## src/rtl/contador_monitor_if.sv

```systemverilog
// contador_monitor_if: bundles the signals that a contador_monitor observes and produces.
//
// Observed counter stimulus: dut_reset, enable, mode[1:0], d[3:0]
// Observed counter outputs:  q[3:0], load
// Monitor results:           q_exp[3:0], carry, locked, err, err_count[ERR_W-1:0]
//
// master: the environment (drives the counter side, reads the monitor results)
// slave:  the monitor
interface contador_monitor_if #(
   parameter int unsigned ERR_W = 8
);
   logic             dut_reset;
   logic             enable;
   logic [1:0]       mode;
   logic [3:0]       d;
   logic [3:0]       q;
   logic             load;
   logic [3:0]       q_exp;
   logic             carry;
   logic             locked;
   logic             err;
   logic [ERR_W-1:0] err_count;

   modport master (
      output dut_reset, enable, mode, d, q, load,
      input  q_exp, carry, locked, err, err_count
   );

   modport slave (
      input  dut_reset, enable, mode, d, q, load,
      output q_exp, carry, locked, err, err_count
   );
endinterface

```

## src/rtl/contador_monitor.sv

```systemverilog
// contador_monitor: receive-side monitor for the 4-bit mode counter.
//
// Predicts the counter's Q/load from its observed stimulus, compares the prediction with the
// observed outputs one cycle later, flags mismatches and keeps a saturating error count. The
// counter's half-cycle rco is regenerated as a registered full-cycle carry.
//
// Ports:
//   clk_i    rising-edge clock
//   reset_i  synchronous active-high monitor reset
//   mon_if   contador_monitor_if.slave (observed stimulus/outputs in, predictions/flags out)
// Parameters:
//   ERR_W     width of err_count
//   MISS_MAX  consecutive mismatches in TRACK before lock is dropped (1..15)
// Configuration macro:
//   MON_STICKY_EN  when defined, err latches on the first mismatch until reset_i;
//                  otherwise err is a one-cycle pulse per mismatch.
module contador_monitor #(
   parameter int unsigned ERR_W    = 8,
   parameter int unsigned MISS_MAX = 3
) (
   input logic               clk_i,
   input logic               reset_i,
   contador_monitor_if.slave mon_if
);

   localparam logic [3:0]       MissMax = 4'(MISS_MAX);
   localparam logic [ERR_W-1:0] ErrMax  = {ERR_W{1'b1}};

   typedef enum logic [0:0] {StSeek, StTrack} state_e;

   state_e           state_q, state_d;
   logic [3:0]       miss_q, miss_d;
   logic [3:0]       q_exp_q, q_exp_d;
   logic             ld_exp_q, ld_exp_d;
   logic             carry_q, carry_d;
   logic             locked_q, locked_d;
   logic             err_q, err_d;
   logic [ERR_W-1:0] err_cnt_q, err_cnt_d;

   logic             mismatch;
   logic [3:0]       ref_q;
   logic             ref_ld;
   logic [3:0]       miss_inc;

   // Comparison and choice of the reference the counter model is applied to.
   always_comb begin
      mismatch = (state_q == StTrack) &&
                 ((mon_if.q != q_exp_q) || (mon_if.load != ld_exp_q));
      // In SEEK the observation is adopted; in TRACK a miss resynchronizes to it.
      if ((state_q == StSeek) || mismatch) begin
         ref_q  = mon_if.q;
         ref_ld = mon_if.load;
      end else begin
         ref_q  = q_exp_q;
         ref_ld = ld_exp_q;
      end
   end

   // Counter model; dut_reset wins over every mode.
   always_comb begin
      q_exp_d  = ref_q;
      ld_exp_d = ref_ld;
      carry_d  = 1'b0;
      if (mon_if.dut_reset) begin
         q_exp_d  = 4'd0;
         ld_exp_d = 1'b0;
      end else begin
         unique case (mon_if.mode)
            2'b00: begin
               if (mon_if.enable) begin
                  q_exp_d  = ref_q + 4'd1;
                  ld_exp_d = 1'b0;
                  carry_d  = (q_exp_d == 4'hF);
               end
            end
            2'b01: begin
               q_exp_d  = ref_q - 4'd1;
               ld_exp_d = 1'b0;
               carry_d  = (q_exp_d == 4'h0);
            end
            2'b10: begin
               q_exp_d  = ref_q + 4'd3;
               ld_exp_d = 1'b0;
               carry_d  = (q_exp_d == 4'hF);
            end
            2'b11: begin
               q_exp_d  = mon_if.d;
               ld_exp_d = 1'b1;
            end
            default: ;
         endcase
      end
   end

   // FSM: state register.
   always_ff @(posedge clk_i) begin
      if (reset_i) begin
         state_q <= StSeek;
         miss_q  <= 4'd0;
      end else begin
         state_q <= state_d;
         miss_q  <= miss_d;
      end
   end

   // FSM: next state.
   assign miss_inc = miss_q + 4'd1;

   always_comb begin
      state_d = state_q;
      miss_d  = miss_q;
      unique case (state_q)
         StSeek: begin
            state_d = StTrack;
            miss_d  = 4'd0;
         end
         StTrack: begin
            if (mismatch) begin
               if (miss_inc >= MissMax) begin
                  state_d = StSeek;
                  miss_d  = 4'd0;
               end else begin
                  miss_d = miss_inc;
               end
            end else begin
               miss_d = 4'd0;
            end
         end
         default: begin
            state_d = StSeek;
            miss_d  = 4'd0;
         end
      endcase
   end

   // FSM: outputs. locked rises one cycle after leaving SEEK, falls on the edge entering it.
   always_comb begin
      locked_d = (state_q == StTrack) && (state_d == StTrack);
`ifdef MON_STICKY_EN
      err_d = err_q | mismatch;
`else
      err_d = mismatch;
`endif
      err_cnt_d = err_cnt_q;
      if (mismatch && (err_cnt_q != ErrMax)) begin
         err_cnt_d = err_cnt_q + ERR_W'(1);
      end
   end

   always_ff @(posedge clk_i) begin
      if (reset_i) begin
         q_exp_q   <= 4'd0;
         ld_exp_q  <= 1'b0;
         carry_q   <= 1'b0;
         locked_q  <= 1'b0;
         err_q     <= 1'b0;
         err_cnt_q <= '0;
      end else begin
         q_exp_q   <= q_exp_d;
         ld_exp_q  <= ld_exp_d;
         carry_q   <= carry_d;
         locked_q  <= locked_d;
         err_q     <= err_d;
         err_cnt_q <= err_cnt_d;
      end
   end

   assign mon_if.q_exp     = q_exp_q;
   assign mon_if.carry     = carry_q;
   assign mon_if.locked    = locked_q;
   assign mon_if.err       = err_q;
   assign mon_if.err_count = err_cnt_q;

endmodule

```

## src/flat_wrapper.sv

```systemverilog
// flat-port wrapper written by rule: the top's interface ports become plain ports
module contador_monitor_flat 
#(
   parameter int unsigned ERR_W    = 8,
   parameter int unsigned MISS_MAX = 3
)
  (clk_i, reset_i, mon_if_dut_reset, mon_if_enable, mon_if_mode, mon_if_d, mon_if_q, mon_if_load, mon_if_q_exp, mon_if_carry, mon_if_locked, mon_if_err, mon_if_err_count);
  contador_monitor_if #(.ERR_W(ERR_W)) mon_if_i ();
  input logic clk_i;
  input logic reset_i;
  input wire logic [$bits(mon_if_i.dut_reset)-1:0] mon_if_dut_reset;
  input wire logic [$bits(mon_if_i.enable)-1:0] mon_if_enable;
  input wire logic [$bits(mon_if_i.mode)-1:0] mon_if_mode;
  input wire logic [$bits(mon_if_i.d)-1:0] mon_if_d;
  input wire logic [$bits(mon_if_i.q)-1:0] mon_if_q;
  input wire logic [$bits(mon_if_i.load)-1:0] mon_if_load;
  output wire logic [$bits(mon_if_i.q_exp)-1:0] mon_if_q_exp;
  output wire logic [$bits(mon_if_i.carry)-1:0] mon_if_carry;
  output wire logic [$bits(mon_if_i.locked)-1:0] mon_if_locked;
  output wire logic [$bits(mon_if_i.err)-1:0] mon_if_err;
  output wire logic [$bits(mon_if_i.err_count)-1:0] mon_if_err_count;
  assign mon_if_i.dut_reset = mon_if_dut_reset;
  assign mon_if_i.enable = mon_if_enable;
  assign mon_if_i.mode = mon_if_mode;
  assign mon_if_i.d = mon_if_d;
  assign mon_if_i.q = mon_if_q;
  assign mon_if_i.load = mon_if_load;
  assign mon_if_q_exp = mon_if_i.q_exp;
  assign mon_if_carry = mon_if_i.carry;
  assign mon_if_locked = mon_if_i.locked;
  assign mon_if_err = mon_if_i.err;
  assign mon_if_err_count = mon_if_i.err_count;
  contador_monitor #(.ERR_W(ERR_W), .MISS_MAX(MISS_MAX)) u_core (.clk_i(clk_i), .reset_i(reset_i), .mon_if(mon_if_i));
endmodule
```

## config.mk

```make
export PLATFORM = ihp-sg13g2
export DESIGN_NAME = contador_monitor_flat
export DESIGN_NICKNAME = d
export VERILOG_FILES = /design/src/rtl/contador_monitor_if.sv /design/src/rtl/contador_monitor.sv /design/src/flat_wrapper.sv
export SDC_FILE = /design/constraint.sdc
export NUM_CORES = 1
export LEC_CHECK = 0
export ABC_CLOCK_PERIOD_IN_PS = 1400
export BUFFER_PORTS_ARGS = -buffer_cell sg13g2_buf_4
export CAP_MARGIN = 20
export CORE_MARGIN = 20
export CORE_UTILIZATION = 49
export DETAILED_ROUTE_END_ITERATION = 8
export PLACE_DENSITY_LB_ADDON = 0.12
export SLEW_MARGIN = 20
export SYNTH_ARGS = -nofsm -noshare
export SYNTH_HDL_FRONTEND = slang
export SYNTH_SLANG_ARGS = --single-unit
```

## constraint.sdc

```tcl
create_clock -name clk_i -period 1.4 [get_ports clk_i]
set_clock_uncertainty 0.15 [all_clocks]
set_input_delay 0.28 -clock clk_i [delete_from_list [all_inputs] [get_ports clk_i]]
set_output_delay 0.28 -clock clk_i [all_outputs]
set_load 0.01 [all_outputs]
```

### Yosys cells after proc, flatten, opt, wreduce, memory -nomap -nowiden

Index checks and enable logic that the tools add are counted.

* bitwise logic cells: 1
* multiplexer cells: 14
* reduce and logical (&&, ||, !) cells: 9
* equal/unequal tests: 9
* magnitude comparators: 1
* add/subtract/negate cells: 5

Operators with widths (count)
* $mux W4: 4
* $pmux W4 S4: 1
* $add A4 B1 Y4 const B: 2
* $add A8 B1 Y8 const B: 1
* $eq A4 B4 Y1 const B: 2
* $ne A8 B8 Y1 const B: 1
* $pmux W4 S2: 1
* $pmux W1 S3: 2
* $mux W1: 5
* $add A4 B2 Y4 const B: 1
* $eq A2 B2 Y1 const B: 2
* $ge A4 B2 Y1 const B: 1
* $logic_not A4 Y1: 1
* $ne A4 B4 Y1: 1
* $reduce_or A2 Y1: 2
* $sub A4 B1 Y4 const B: 1
* $logic_and A1 B1 Y1: 3
* $ne A3 B2 Y1 const B: 1
* $eq A2 B1 Y1 const B: 1
* $logic_not A2 Y1: 1
* $logic_or A1 B1 Y1: 2
* $pmux W1 S2: 1
* $ne A1 B1 Y1: 1
* $not A1 Y1: 1

* register bits: 21

### Depth between registers and ports, before layout

Gate-level depths: netlist of run 1.

* depth in word-level cells: 9
* mapped depth: 6
* gate-level depth less buffers: 5

### Worst setup path before layout of run 1

Ideal clock, no wire load.

* kind: input -> register
* from: input port mon_if_q[1]
* to: register u_core.err_cnt_q[3], in the netlist u_core.mon_if.err_count[3]
* library setup time: 0.118 ns
* path buffers: 1
* cell stages on the path: 6
* data arrival time: 1.115 ns
* required time: 1.132 ns
* slack: 0.016 ns
* cells stage by stage: buf_16 xor2_1 nor3_1 a221oi_1 nand4_1 mux2_1

* word-level cells in the longest chain between the ends: 4

Ends and longest elaborated chain
* start: declaration: line flat_wrapper.sv:15 `input wire logic [$bits(mon_if_i.q)-1:0] mon_if_q;`
* $ne A4 B4 Y1: line contador_monitor.sv:48 `((mon_if.q != q_exp_q) || (mon_if.load != ld_exp_q));`
* $logic_or A1 B1 Y1: line contador_monitor.sv:48
* $logic_and A1 B1 Y1: line contador_monitor.sv:47 `mismatch = (state_q == StTrack) &&`
* $logic_and A1 B1 Y1: line contador_monitor.sv:145 `if (mismatch && (err_cnt_q != ErrMax)) begin`
* end signal: assignment: line contador_monitor.sv:164 `err_cnt_q <= err_cnt_d;`
* end: declaration: line contador_monitor.sv:38 `logic [ERR_W-1:0] err_cnt_q, err_cnt_d;`

No other way between the ends.
A chain may end at the register's enable or synchronous reset.

### Worst setup path after layout of run 1

* from: register u_core.err_cnt_q[1], in the netlist u_core.mon_if.err_count[1]
* to: register u_core.err_cnt_q[3], in the netlist u_core.mon_if.err_count[3]

* word-level cells in the longest chain between the ends: 2

Ends and longest elaborated chain
* parallel branches: the longest is 2 deep, another holds $add A8 B1 Y8

Parallel ways; which one is timed is not known.

==> results.txt, run 1 <==
----------------------------------------------------
[Run status]
  Result of the run ... finished clean

[CTS]
  CTS Hold Bufs ... 0
  TritonCTS clock tree ... built
  Clk Latency, worst-skew pair ... 200 ps
  Number of levels the H-tree was split into ... 2
  Number of buffers between clock root and the deepest sink ... 2
  Reg clk slew, reported paths ... 70 ps
  Num CTS Buffers ... 5
  Root Driver ... buf_2
  TritonCTS Sinks ... 21

[Timing]
  Final setup violation count ... 0
  RSZ-0062 raised after global routing ... false
  Final clock period utilization by the worst path ... 0.915
  Total negative slack ... 0 ps
  Measured slew at the worst slew-check pin ... 203 ps
  Worst Hold Slack ... 69.6 ps
  Number of max-fanout violations in the final report ... 0
  Final-report max-slew violation count ... 0
  Max-slew headroom at the worst pin ... 0.919
  Min Clock Period, post-route ... 1280 ps
  Maximum clock rate ... 0.781 GHz
  Number of hold violations in the final report ... 0

[Critical path]
  Kind of cell with the highest combined delay on the critical path ... simple AND/OR/NAND/NOR gates
  Data arrival time at the worst-slack endpoint ... 1220 ps
  CP Class ... reg2reg
  Launching point of the worst reg2reg path ... u_core.mon_if.err_count[1]
  Crit end category ... register
  Cell count along the critical path ... 6
  R2R Setup Slk ... 120 ps
  Worst setup startpoint ... u_core.mon_if.err_count[1]
  Highest cell delay on the worst timing path ... 200 ps
  Worst Reg2Reg Path Length in Cells ... 6
  Largest fanout on the critical path ... 6
  Worst path slowest cell ... dfrbpq_1
  Type of origin of the critical path ... register
  Worst R2R End ... u_core.mon_if.err_count[3]
  Worst setup path endpoint ... u_core.mon_if.err_count[3]
  Critical Path RT ... 1340 ps
  Crit path cell chain ... and4_1, and3_2, a221oi_1, buf_2, nand4_1, mux2_1
  Crit path buf inv count ... 1

[Hold path]
  Worst hold path type ... in2reg

[GRT]
  First-pass GRT wire length ... 6.64 mm
  Overall global routing resource usage ... 0.0550
  Number of antenna violations at the first check in global routing ... 0
  Largest net degree at the start of global routing ... 9
  Total overflow reported by the global router ... 0
  Vias in the first global route ... 1104

[Synth]
  Post-synthesis cell area ... 0.00216 mm^2
  Post-synthesis sequential area ratio ... 0.477
  Flop and latch count out of synthesis ... 21
  Synthesized area divided by synthesized cell count ... 16.5 um^2
  Cells after synthesis ... 131
  Post-synth cell types ... 27
  Syn. warnings ... 1

[Layout]
  Synth-to-layout area growth ... 31.2%
  Most frequent cells in the layout ... buf_4, tiehi, dfrbpq_1
  Core utilization of the finished layout ... 0.712
  Reg area ... 0.00103 mm^2
  Final-stage net count ... 213
  Final standard cell count with taps included and fillers excluded ... 199
  Multi-input combinational cell area ... 0.00101 mm^2
  Share of final-layout standard cells stronger than drive strength 1 ... 0.186
  Antenna cell count ... 0
  Most frequent standard cell in the layout excluding fill and tap cells ... buf_4
  Count of filler cells inserted in the layout ... 215

[Placed design]
  Placed instance count ... 189
  Number of I/O port buffers ... 29
  DP Wirelength ... 3.24 mm
  GPL Wtd Cong ... 0.494

[Die]
  Die outline height ... 106 um
  DIE WIDTH ... 106 um
  Site Rows ... 16
  Core region area ... 0.00398 mm^2
  IO Pins ... 30
  Tap cell count ... 0
  Die footprint ... 0.0113 mm^2
  Starting Density ... 0.542

[Drt]
  Post-DRT Antenna Nets ... 0
  Post-DR vias/cell ... 4.93
  Sum of routed wire length over all layers ... 3.95 mm
  Mean routed wirelength per cell ... 19.8 um
  Drt pass-1 iters ... 4
  Via count ... 981
  Wire length on Metal2 ... 2.38 mm
  1st-iter DRT viols ... 25
  Routed length on Metal3 ... 1.53 mm
  Routed wire length on Metal4 ... 41 um
  DRC violations left ... 0

[Job]
  Number of violations of the max-capacitance limit ... 0

[Power and ir drop]
  Total power per unit cell area ... 423 mW/mm^2
  Worst vdd rail ir drop ... 0.00882 V
  Leakage dissipation ... 82.8 nW

----------------------------------------------------
## synthesized netlist by cell type
| master | instances | share of area |
|---|---|---|
| dfrbpq_1 | 21 | 0.48 |
| nor2_1 | 15 | 0.050 |
| nand2_1 | 13 | 0.044 |
| a21oi_1 | 9 | 0.038 |
| o21ai_1 | 7 | 0.029 |
| buf_1 | 6 | 0.020 |
| nor2b_1 | 6 | 0.025 |
| xnor2_1 | 6 | 0.040 |
| xor2_1 | 6 | 0.040 |
| mux2_1 | 5 | 0.042 |
| nand2b_1 | 5 | 0.021 |
| nor3_1 | 5 | 0.021 |
| and4_1 | 3 | 0.020 |
| inv_1 | 3 | 0.0076 |
| nand3_1 | 3 | 0.013 |
| nor4_1 | 3 | 0.015 |
| a221oi_1 | 2 | 0.013 |
| and3_1 | 2 | 0.012 |
| nand3b_1 | 2 | 0.012 |
| nand4_1 | 2 | 0.010 |
| and2_1 | 1 | 0.0042 |
| buf_16 | 1 | 0.021 |
| or2_1 | 1 | 0.0042 |
| or3_1 | 1 | 0.0059 |
| or4_1 | 1 | 0.0067 |
| tiehi | 1 | 0.0034 |
| tielo | 1 | 0.0034 |
## metal layers
layer	track usage	up-vias	part of all wire
Metal3	0.0783	7	0.39
Metal5	0	-	0
Metal1	-	572	-
Metal2	0.151	402	0.60
Metal4	0	0	0.010
## through the flow
| step | total power [W] | cell area, um^2 | setup WS, ps |
|---|---|---|---|
| after floorplan | 0.000933 | 2310 | 16.4 |
| after global placement | 0.000990 | 2750 | -92.9 |
| after detailed placement | 0.000995 | 2750 | -140 |
| after CTS | 0.00120 | 2830 | 87.9 |
| after global routing | 0.00124 | 2830 | 4.62 |
| final | 0.00120 | 2830 | 119 |
## power by group
part | switching, W | internal (W)
logic | 0.0000757 | 0.0000733
clock network | 0.000135 | 0.0000780
registers | 0.00000693 | 0.000828
total | 0.000218 | 0.000979
## worst min-delay path by stage
stage	from	slack, ps	cells after the start	to
floorplan	u_core.miss_q[0]	100	1	u_core.miss_q[0]
global placement	u_core.miss_q[0]	120	1	u_core.miss_q[0]
detailed placement	u_core.miss_q[0]	130	1	u_core.miss_q[0]
CTS	reset_i	70	2	u_core.mon_if.err_count[0]
global route	reset_i	60	2	u_core.mon_if.err_count[0]
finish	reset_i	70	2	u_core.mon_if.err_count[0]
## what timing repair did
action	in CTS	in global routing
setup buffers	2	0
pin swaps	1	2
gates resized for setup	0	2
setup endpoints to repair	2	2
## cell families (layout without fill, tap and decap cells)
group / Yosys count / count (layout) / share of synthesized area
simple gates: 63 / 63 / 0.264
buf+inv: 10 / 57 / 0.0488
compound gates: 18 / 18 / 0.0807
flops: 21 / 21 / 0.477
xor+xnor: 12 / 12 / 0.0807
mux: 5 / 5 / 0.0421
other cells: 2 / 23 / 0.00673
## state kept, by name, summed over array words and instances (netlist names)
signal and count:
u_core.mon_if.err_count 8, u_core.miss_q 4, u_core.mon_if.q_exp 4, u_core.ld_exp_q 1, u_core.mon_if.carry 1, u_core.mon_if.err 1
u_core.mon_if.locked 1, u_core.state_q 1
## cell type report
cell class | count | share of cell area
Inverter | 3 | 0.00577
Clock buffer | 5 | 0.0160
Sequential cell | 21 | 0.364
Tie cell | 23 | 0.0590
Multi-Input combinational cell | 98 | 0.356
Clock inverter | 3 | 0.00577
Timing Repair Buffer | 46 | 0.193
Power figures use the tool's default switching activity.
==> run 2, diff against run 1 <==
--- a/config.mk
+++ b/config.mk
@@ -5,6 +5,7 @@
 export SDC_FILE = /design/constraint.sdc
 export NUM_CORES = 1
 export LEC_CHECK = 0
+export ABC_AREA = 1
 export ABC_CLOCK_PERIOD_IN_PS = 1400
 export BUFFER_PORTS_ARGS = -buffer_cell sg13g2_buf_4
 export CAP_MARGIN = 20
==> results.txt, run 2 <==
----------------------------------------------------
[Run status]
  Result of the run ... finished clean

[Synth]
  List of most frequent post-synthesis cells ... dfrbpq_1, nand2_1, nor2_1
  Post-synthesis cell area ... 0.00215 mm^2 (-0.25%)
  Cell accounting for the most synthesized area ... dfrbpq_1
  Leading post-synthesis cells by cell area ... dfrbpq_1, xnor2_1, nand2_1, a21oi_1, nor2_1
  Synthesized area divided by synthesized cell count ... 14.4 um^2 (-12%)
  Share of the synthesized area in the top cell type ... 0.478 (+0.00124)
  Syn. warnings ... 1 (unchanged)
  Most common cell in the synthesized netlist ... dfrbpq_1
  Cells after synthesis ... 149 (+14%)
  Post-synth cell types ... 21 (-22%)
  Most used DFF post-synth ... dfrbpq_1
  Post-synthesis sequential area ratio ... 0.478 (+0.00124)
  Flop and latch count out of synthesis ... 21 (unchanged)

[Drt]
  Post-DRT Antenna Nets ... 0 (unchanged)
  Uppermost routed layer ... Metal5
  1st-iter DRT viols ... 110 (+340%)
  Drt pass-1 iters ... 4 (unchanged)
  Mean routed wirelength per cell ... 18.9 um (-4.6%)
  DRC violations left ... 0 (unchanged)
  Wire length on Metal2 ... 2.19 mm (-7.9%)
  Routed wire length on Metal4 ... 194 um (+370%)
  Post-DR vias/cell ... 5.33 (+8.0%)
  Via count ... 1113 (+13%)
  Sum of routed wire length over all layers ... 3.96 mm (+0.23%)
  Routed length on Metal3 ... 1.56 mm (+2.5%)

[Critical path]
  Worst R2R End ... u_core.mon_if.err_count[6]
  Worst Reg2Reg Path Length in Cells ... 7 (+1)
  Critical Path RT ... 1330 ps (about the same)
  Crit end category ... register
  Type of origin of the critical path ... register
  R2R Setup Slk ... 100 ps (-20 ps)
  Launching point of the worst reg2reg path ... u_core.mon_if.err_count[2]
  Largest fanout on the critical path ... 4 (-2)
  CP Class ... reg2reg
  Data arrival time at the worst-slack endpoint ... 1230 ps (about the same)

[Timing]
  RSZ-0062 raised after global routing ... false
  Number of hold violations in the final report ... 0 (unchanged)
  Measured slew at the worst slew-check pin ... 266 ps (+62.8 ps)
  Number of max-fanout violations in the final report ... 0 (unchanged)
  Worst Hold Slack ... 72.3 ps (+2.67 ps)
  Max-slew headroom at the worst pin ... 0.894 (-0.0251)
  Final-report max-slew violation count ... 0 (unchanged)
  Final clock period utilization by the worst path ... 0.930 (+0.0154)
  Final setup violation count ... 0 (unchanged)
  Maximum clock rate ... 0.768 GHz (-1.7%)
  Min Clock Period, post-route ... 1300 ps (+21.5 ps)
  Total negative slack ... 0 ps (unchanged)
  Smallest setup slack after layout ... 97.4 ps (-21.5 ps)

[CTS]
  Number of levels the H-tree was split into ... 2 (unchanged)
  TritonCTS Sinks ... 21 (unchanged)
  PostCTS Resize Cnt ... 0 (unchanged)
  TritonCTS clock tree ... built
  CTS Hold Bufs ... 0 (unchanged)
  Number of buffers inserted to repair setup after CTS ... 0 (-2)
  Clk Latency, worst-skew pair ... 190 ps (about the same)
  Root Driver ... buf_2
  Num CTS Buffers ... 5 (unchanged)
  Reg clk slew, reported paths ... 70 ps (about the same)
  Number of buffers between clock root and the deepest sink ... 2 (unchanged)

[Layout]
  Design Area, Final ... 0.00280 mm^2 (-0.96%)
  Count of filler cells inserted in the layout ... 188 (-13%)
  Synth-to-layout area growth ... 30.3%
  Core utilization of the finished layout ... 0.705 (-0.00684)
  Final-stage net count ... 223 (+4.7%)
  Antenna cell count ... 0 (unchanged)
  Share of final-layout standard cells stronger than drive strength 1 ... 0.177 (-0.00890)
  Most frequent cells in the layout ... buf_4, dfrbpq_1, tiehi
  Most frequent standard cell in the layout excluding fill and tap cells ... buf_4
  Number of flip-flops in the largest register ... 8 (unchanged)

[GRT]
  Overall global routing resource usage ... 0.0542 (-0.000756)
  Vias in the first global route ... 1116 (+1.1%)
  First-pass GRT wire length ... 6.53 mm (-1.6%)
  Number of antenna violations at the first check in global routing ... 0 (unchanged)
  Total overflow reported by the global router ... 0 (unchanged)
  Largest net degree at the start of global routing ... 9 (unchanged)

[Placed design]
  Placed cell area ... 0.00274 mm^2 (-0.33%)
  Number of I/O port buffers ... 29 (unchanged)
  Post-placement setup slack ... 68.9 ps (+209 ps)
  GPL Wtd Cong ... 0.516 (+4.4%)
  DP Wirelength ... 3.36 mm (+3.8%)

[Power and ir drop]
  Leakage dissipation ... 91.0 nW (+9.9%)
  Total power per unit cell area ... 420 mW/mm^2 (-0.65%)
  Share of total power in sequential cells ... 0.713 (+0.016)
  Internal Pwr Total ... 0.000975 W (-0.38%)
  Clk pwr share ... 0.171 (-0.007)
  Fraction of power spent switching nets ... 0.172 (-0.0102)
  Net switching power ... 0.000202 W (-7.1%)
  Worst vdd rail ir drop ... 0.00510 V (-42%)
  Combinational fraction of design power ... 0.116 (-0.008)

[Die]
  Starting Density ... 0.541 (-0.00137)
  Core region area ... 0.00398 mm^2 (unchanged)
  Tap cell count ... 0 (unchanged)
  Site Rows ... 16 (unchanged)
  Die outline height ... 106 um (about the same)
  Die footprint ... 0.0113 mm^2 (-0.15%)
  IO Pins ... 30 (unchanged)
  DIE WIDTH ... 106 um (about the same)

[Hold path]
  Destination of the worst hold path ... u_core.state_q
  Worst hold path type ... in2reg
  Hold Path Depth ... 2 (unchanged)
  Origin of the worst min-delay path ... reset_i

[Job]
  Number of violations of the max-capacitance limit ... 0 (unchanged)

----------------------------------------------------
-- run 2: power by group through the flow --
stage | registers [W] | clock network [W] | logic, W
global route | 0.000839 | 0.000239 | 0.000154
global placement | 0.000853 | 0 | 0.000134
floorplan | 0.000855 | 0 | 0.0000723
finish | 0.000840 | 0.000201 | 0.000137
detailed placement | 0.000854 | 0 | 0.000136
CTS | 0.000839 | 0.000209 | 0.000137
-- run 2: cells by family after synthesis --
kind of cell | Yosys count | share of synthesized area
AOI/OAI and AO/OA | 20 | 0.0876
xor gates and xnor gates | 14 | 0.0944
buffers and inverters | 19 | 0.0498
DFF | 21 | 0.478
other | 2 | 0.00675
and+or+nand+nor | 73 | 0.283
-- run 2: routing by layer --
layer | global-route usage | up-vias
Metal5 | 0 | -
Metal4 | 0.00308 | 2
Metal3 | 0.0780 | 42
Metal2 | 0.145 | 473
Metal1 | - | 596
-- run 2: how the worst max path moves through the flow --
| stage | start | to | slack [ps] | depth (start not counted) |
|---|---|---|---|---|
| global route | u_core.mon_if.err_count[2] | u_core.mon_if.err_count[7] | 10 | 6 |
| global placement | mon_if_q[1] | u_core.mon_if.err_count[0] | 110 | 8 |
| detailed placement | mon_if_q[2] | u_core.mon_if.err_count[3] | 70 | 8 |
| CTS | u_core.mon_if.err_count[2] | u_core.mon_if.err_count[6] | 120 | 7 |
| finish | u_core.mon_if.err_count[2] | u_core.mon_if.err_count[6] | 100 | 7 |
| floorplan | u_core.mon_if.err_count[2] | u_core.mon_if.err_count[1] | 150 | 7 |
-- run 2: final cells by class --
type	count	area, um^2	area share
tie cells	23	167	0.0595
repair buffers	33	452	0.161
clock buffers	5	45.4	0.0162
flip-flops and latches	21	1030	0.367
multi-input cells	107	1000	0.357
inverters	17	92.5	0.0330
clock inverters	3	16.3	0.00583
-- run 2: worst max-delay path, stage by stage (launching register included) --
cell and delay (ps):
dfrbpq_1 230, nand3_1 140, buf_1 130, nor4_1 230, and2_1 160, nand3_1 70, nand2_1 40, nor2_1 30
-- run 2: metrics by stage --
step                power [W]  std cells
finish                0.00118        209
global route          0.00123        209
CTS                   0.00119        209
detailed placement   0.000990        201
global placement     0.000987        201
floorplan            0.000927        170
==> run 3, diff against run 2 <==
==> constraint.sdc (replaced) <==
create_clock -name clk_i -period 1.4 [get_ports clk_i]
set_clock_uncertainty 0.15 [all_clocks]
set_input_delay 0.35 -clock clk_i [delete_from_list [all_inputs] [get_ports clk_i]]
set_output_delay 0.35 -clock clk_i [all_outputs]
set_load 0.01 [all_outputs]
==> results.txt, run 3 (synthesized netlist as in run 2, its figures left out) <==
----------------------------------------------------
[Drt]
  Wire length on Metal2 ... 2.19 mm (about the same)
  Routed length on Metal3 ... 1.57 mm (+0.58%)
  Post-DR vias/cell ... 5.06 (-5.0%)
  Post-DRT Antenna Nets ... 0 (unchanged)
  DRC violations left ... 0 (unchanged)
  1st-iter DRT viols ... 86 (-22%)
  Routed wire length on Metal4 ... 84 um (-57%)
  Via count ... 1068 (-4.0%)
  Sum of routed wire length over all layers ... 3.85 mm (-2.7%)
  Drt pass-1 iters ... 4 (unchanged)
  Mean routed wirelength per cell ... 18.2 um (-3.6%)

[Power and ir drop]
  Share of total power in sequential cells ... 0.710 (-0.003)
  Net switching power ... 0.000205 W (+1.5%)
  Leakage dissipation ... 86.6 nW (-4.8%)
  Worst vdd rail ir drop ... 0.00646 V (+27%)
  Total power per unit cell area ... 419 mW/mm^2 (-0.31%)
  Overall power consumption ... 0.00118 W (+0.40%)
  Internal Pwr Total ... 0.000977 W (+0.17%)
  Combinational fraction of design power ... 0.118 (+0.002)
  Clk pwr share ... 0.172 (about the same)
  Fraction of power spent switching nets ... 0.174 (+0.00191)

[GRT]
  Vias in the first global route ... 1093 (-2.1%)
  Number of antenna violations at the first check in global routing ... 0 (unchanged)
  Total overflow reported by the global router ... 0 (unchanged)
  First-pass GRT wire length ... 6.47 mm (-0.89%)
  Overall global routing resource usage ... 0.0532 (-0.00104)
  Largest net degree at the start of global routing ... 9 (unchanged)

[Placed design]
  Number of I/O port buffers ... 29 (unchanged)
  GPL Wtd Cong ... 0.527 (+2.1%)
  DP Wirelength ... 3.30 mm (-2.0%)
  Post-placement setup slack ... 13.8 ps (-55.1 ps)
  Placed instance count ... 203 (+1.0%)

[Layout]
  Share of final-layout standard cells stronger than drive strength 1 ... 0.175 (-0.00168)
  Final standard cell count with taps included and fillers excluded ... 211 (+0.96%)
  Antenna cell count ... 0 (unchanged)
  Core utilization of the finished layout ... 0.710 (+0.00502)
  Most frequent standard cell in the layout excluding fill and tap cells ... buf_4
  Final-stage net count ... 225 (+0.90%)
  Count of filler cells inserted in the layout ... 203 (+8.0%)
  Most frequent cells in the layout ... buf_4, dfrbpq_1, tiehi
  Reg area ... 0.00103 mm^2 (unchanged)
  Multi-input combinational cell area ... 0.00100 mm^2 (unchanged)
  Synth-to-layout area growth ... 31.2%
  Number of flip-flops in the largest register ... 8 (unchanged)

[Critical path]
  Crit end category ... register
  Data arrival time at the worst-slack endpoint ... 1190 ps (-40 ps)
  Critical Path RT ... 1330 ps (about the same)
  Largest fanout on the critical path ... 5 (+1)
  Type of origin of the critical path ... register
  CP Class ... reg2reg

[CTS]
  Num CTS Buffers ... 5 (unchanged)
  TritonCTS Sinks ... 21 (unchanged)
  CTS Hold Bufs ... 0 (unchanged)
  Clk Latency, worst-skew pair ... 200 ps (about the same)
  Number of levels the H-tree was split into ... 2 (unchanged)
  Root Driver ... buf_2
  Number of buffers inserted to repair setup after CTS ... 0 (unchanged)
  Number of buffers between clock root and the deepest sink ... 2 (unchanged)
  TritonCTS clock tree ... built
  Reg clk slew, reported paths ... 60 ps (about the same)
  PostCTS Resize Cnt ... 0 (unchanged)

[Timing]
  Smallest setup slack after layout ... 142 ps (+44.3 ps)
  RSZ-0062 raised after global routing ... false
  Min Clock Period, post-route ... 1260 ps (-44.3 ps)
  Maximum clock rate ... 0.795 GHz (+3.5%)
  Final setup violation count ... 0 (unchanged)
  Measured slew at the worst slew-check pin ... 225 ps (-40.2 ps)
  Final clock period utilization by the worst path ... 0.899 (-0.0317)
  Max-slew headroom at the worst pin ... 0.910 (+0.0161)
  Total negative slack ... 0 ps (unchanged)
  Final-report max-slew violation count ... 0 (unchanged)
  Number of max-fanout violations in the final report ... 0 (unchanged)
  Number of hold violations in the final report ... 0 (unchanged)

[Run status]
  Result of the run ... finished clean

[Die]
  Core region area ... 0.00398 mm^2 (unchanged)
  Site Rows ... 16 (unchanged)
  Tap cell count ... 0 (unchanged)
  IO Pins ... 30 (unchanged)
  Die footprint ... 0.0113 mm^2 (unchanged)
  Die outline height ... 106 um (unchanged)
  DIE WIDTH ... 106 um (unchanged)
  Starting Density ... 0.541 (unchanged)

[Job]
  Number of violations of the max-capacitance limit ... 0 (unchanged)

[Hold path]
  Worst hold path type ... reg2reg

----------------------------------------------------
run 3: cell count changes in the layout (fill, tap and decap cells not counted):
cell	before	now
buf_4	29	30
buf_2	6	5
buf_1	3	5
run 3: worst paths after layout:
check                                   from                    endpoint  slack [ps]  depth (start not counted)
setup / recovery  u_core.mon_if.err_count[1]  u_core.mon_if.err_count[6]         140                          7
hold / removal              u_core.miss_q[0]            u_core.miss_q[0]         140                          1
setup reg to reg  u_core.mon_if.err_count[1]  u_core.mon_if.err_count[6]         140                          7
hold reg to reg             u_core.miss_q[0]            u_core.miss_q[0]         140                          1
run 3: stage by stage:
| stage | hold WS [ps] | area, um^2 |
|---|---|---|
| finish | 144 | 2820 |
| global route | 115 | 2820 |
| CTS | 139 | 2820 |
| detailed placement | 129 | 2760 |
| global placement | 117 | 2760 |
| floorplan | 107 | 2300 |
run 3: cell type report:
class	instances	share of cell area
Clock inverter	3	0.00578
Timing Repair Buffer	35	0.167
Inverter	17	0.0328
Tie cell	23	0.0591
Clock buffer	5	0.0161
Sequential cell	21	0.364
Multi-Input combinational cell	107	0.355
run 3: per-layer routing:
layer / part of all wire / track usage / vias to the layer above
Metal3: 0.41 / 0.0770 / 26
Metal4: 0.022 / 0.000439 / 0
Metal1: - / - / 598
Metal5: 0 / 0 / -
Metal2: 0.57 / 0.144 / 444
run 3: critical path, stage by stage, from the launching register on:
cell,delay (ps)
dfrbpq_1,230
nand3_1,140
buf_1,120
nor4_1,190
and2_1,150
nand3_1,80
nand2_1,50
nor2_1,40
run 3: power by group through the flow:
| stage | Clock (W) | Combinational [W] | Sequential [W] |
|---|---|---|---|
| global placement | 0 | 0.000136 | 0.000854 |
| floorplan | 0 | 0.0000723 | 0.000855 |
| detailed placement | 0 | 0.000139 | 0.000854 |
| CTS | 0.000212 | 0.000139 | 0.000839 |
| finish | 0.000204 | 0.000139 | 0.000839 |
| global route | 0.000240 | 0.000156 | 0.000839 |
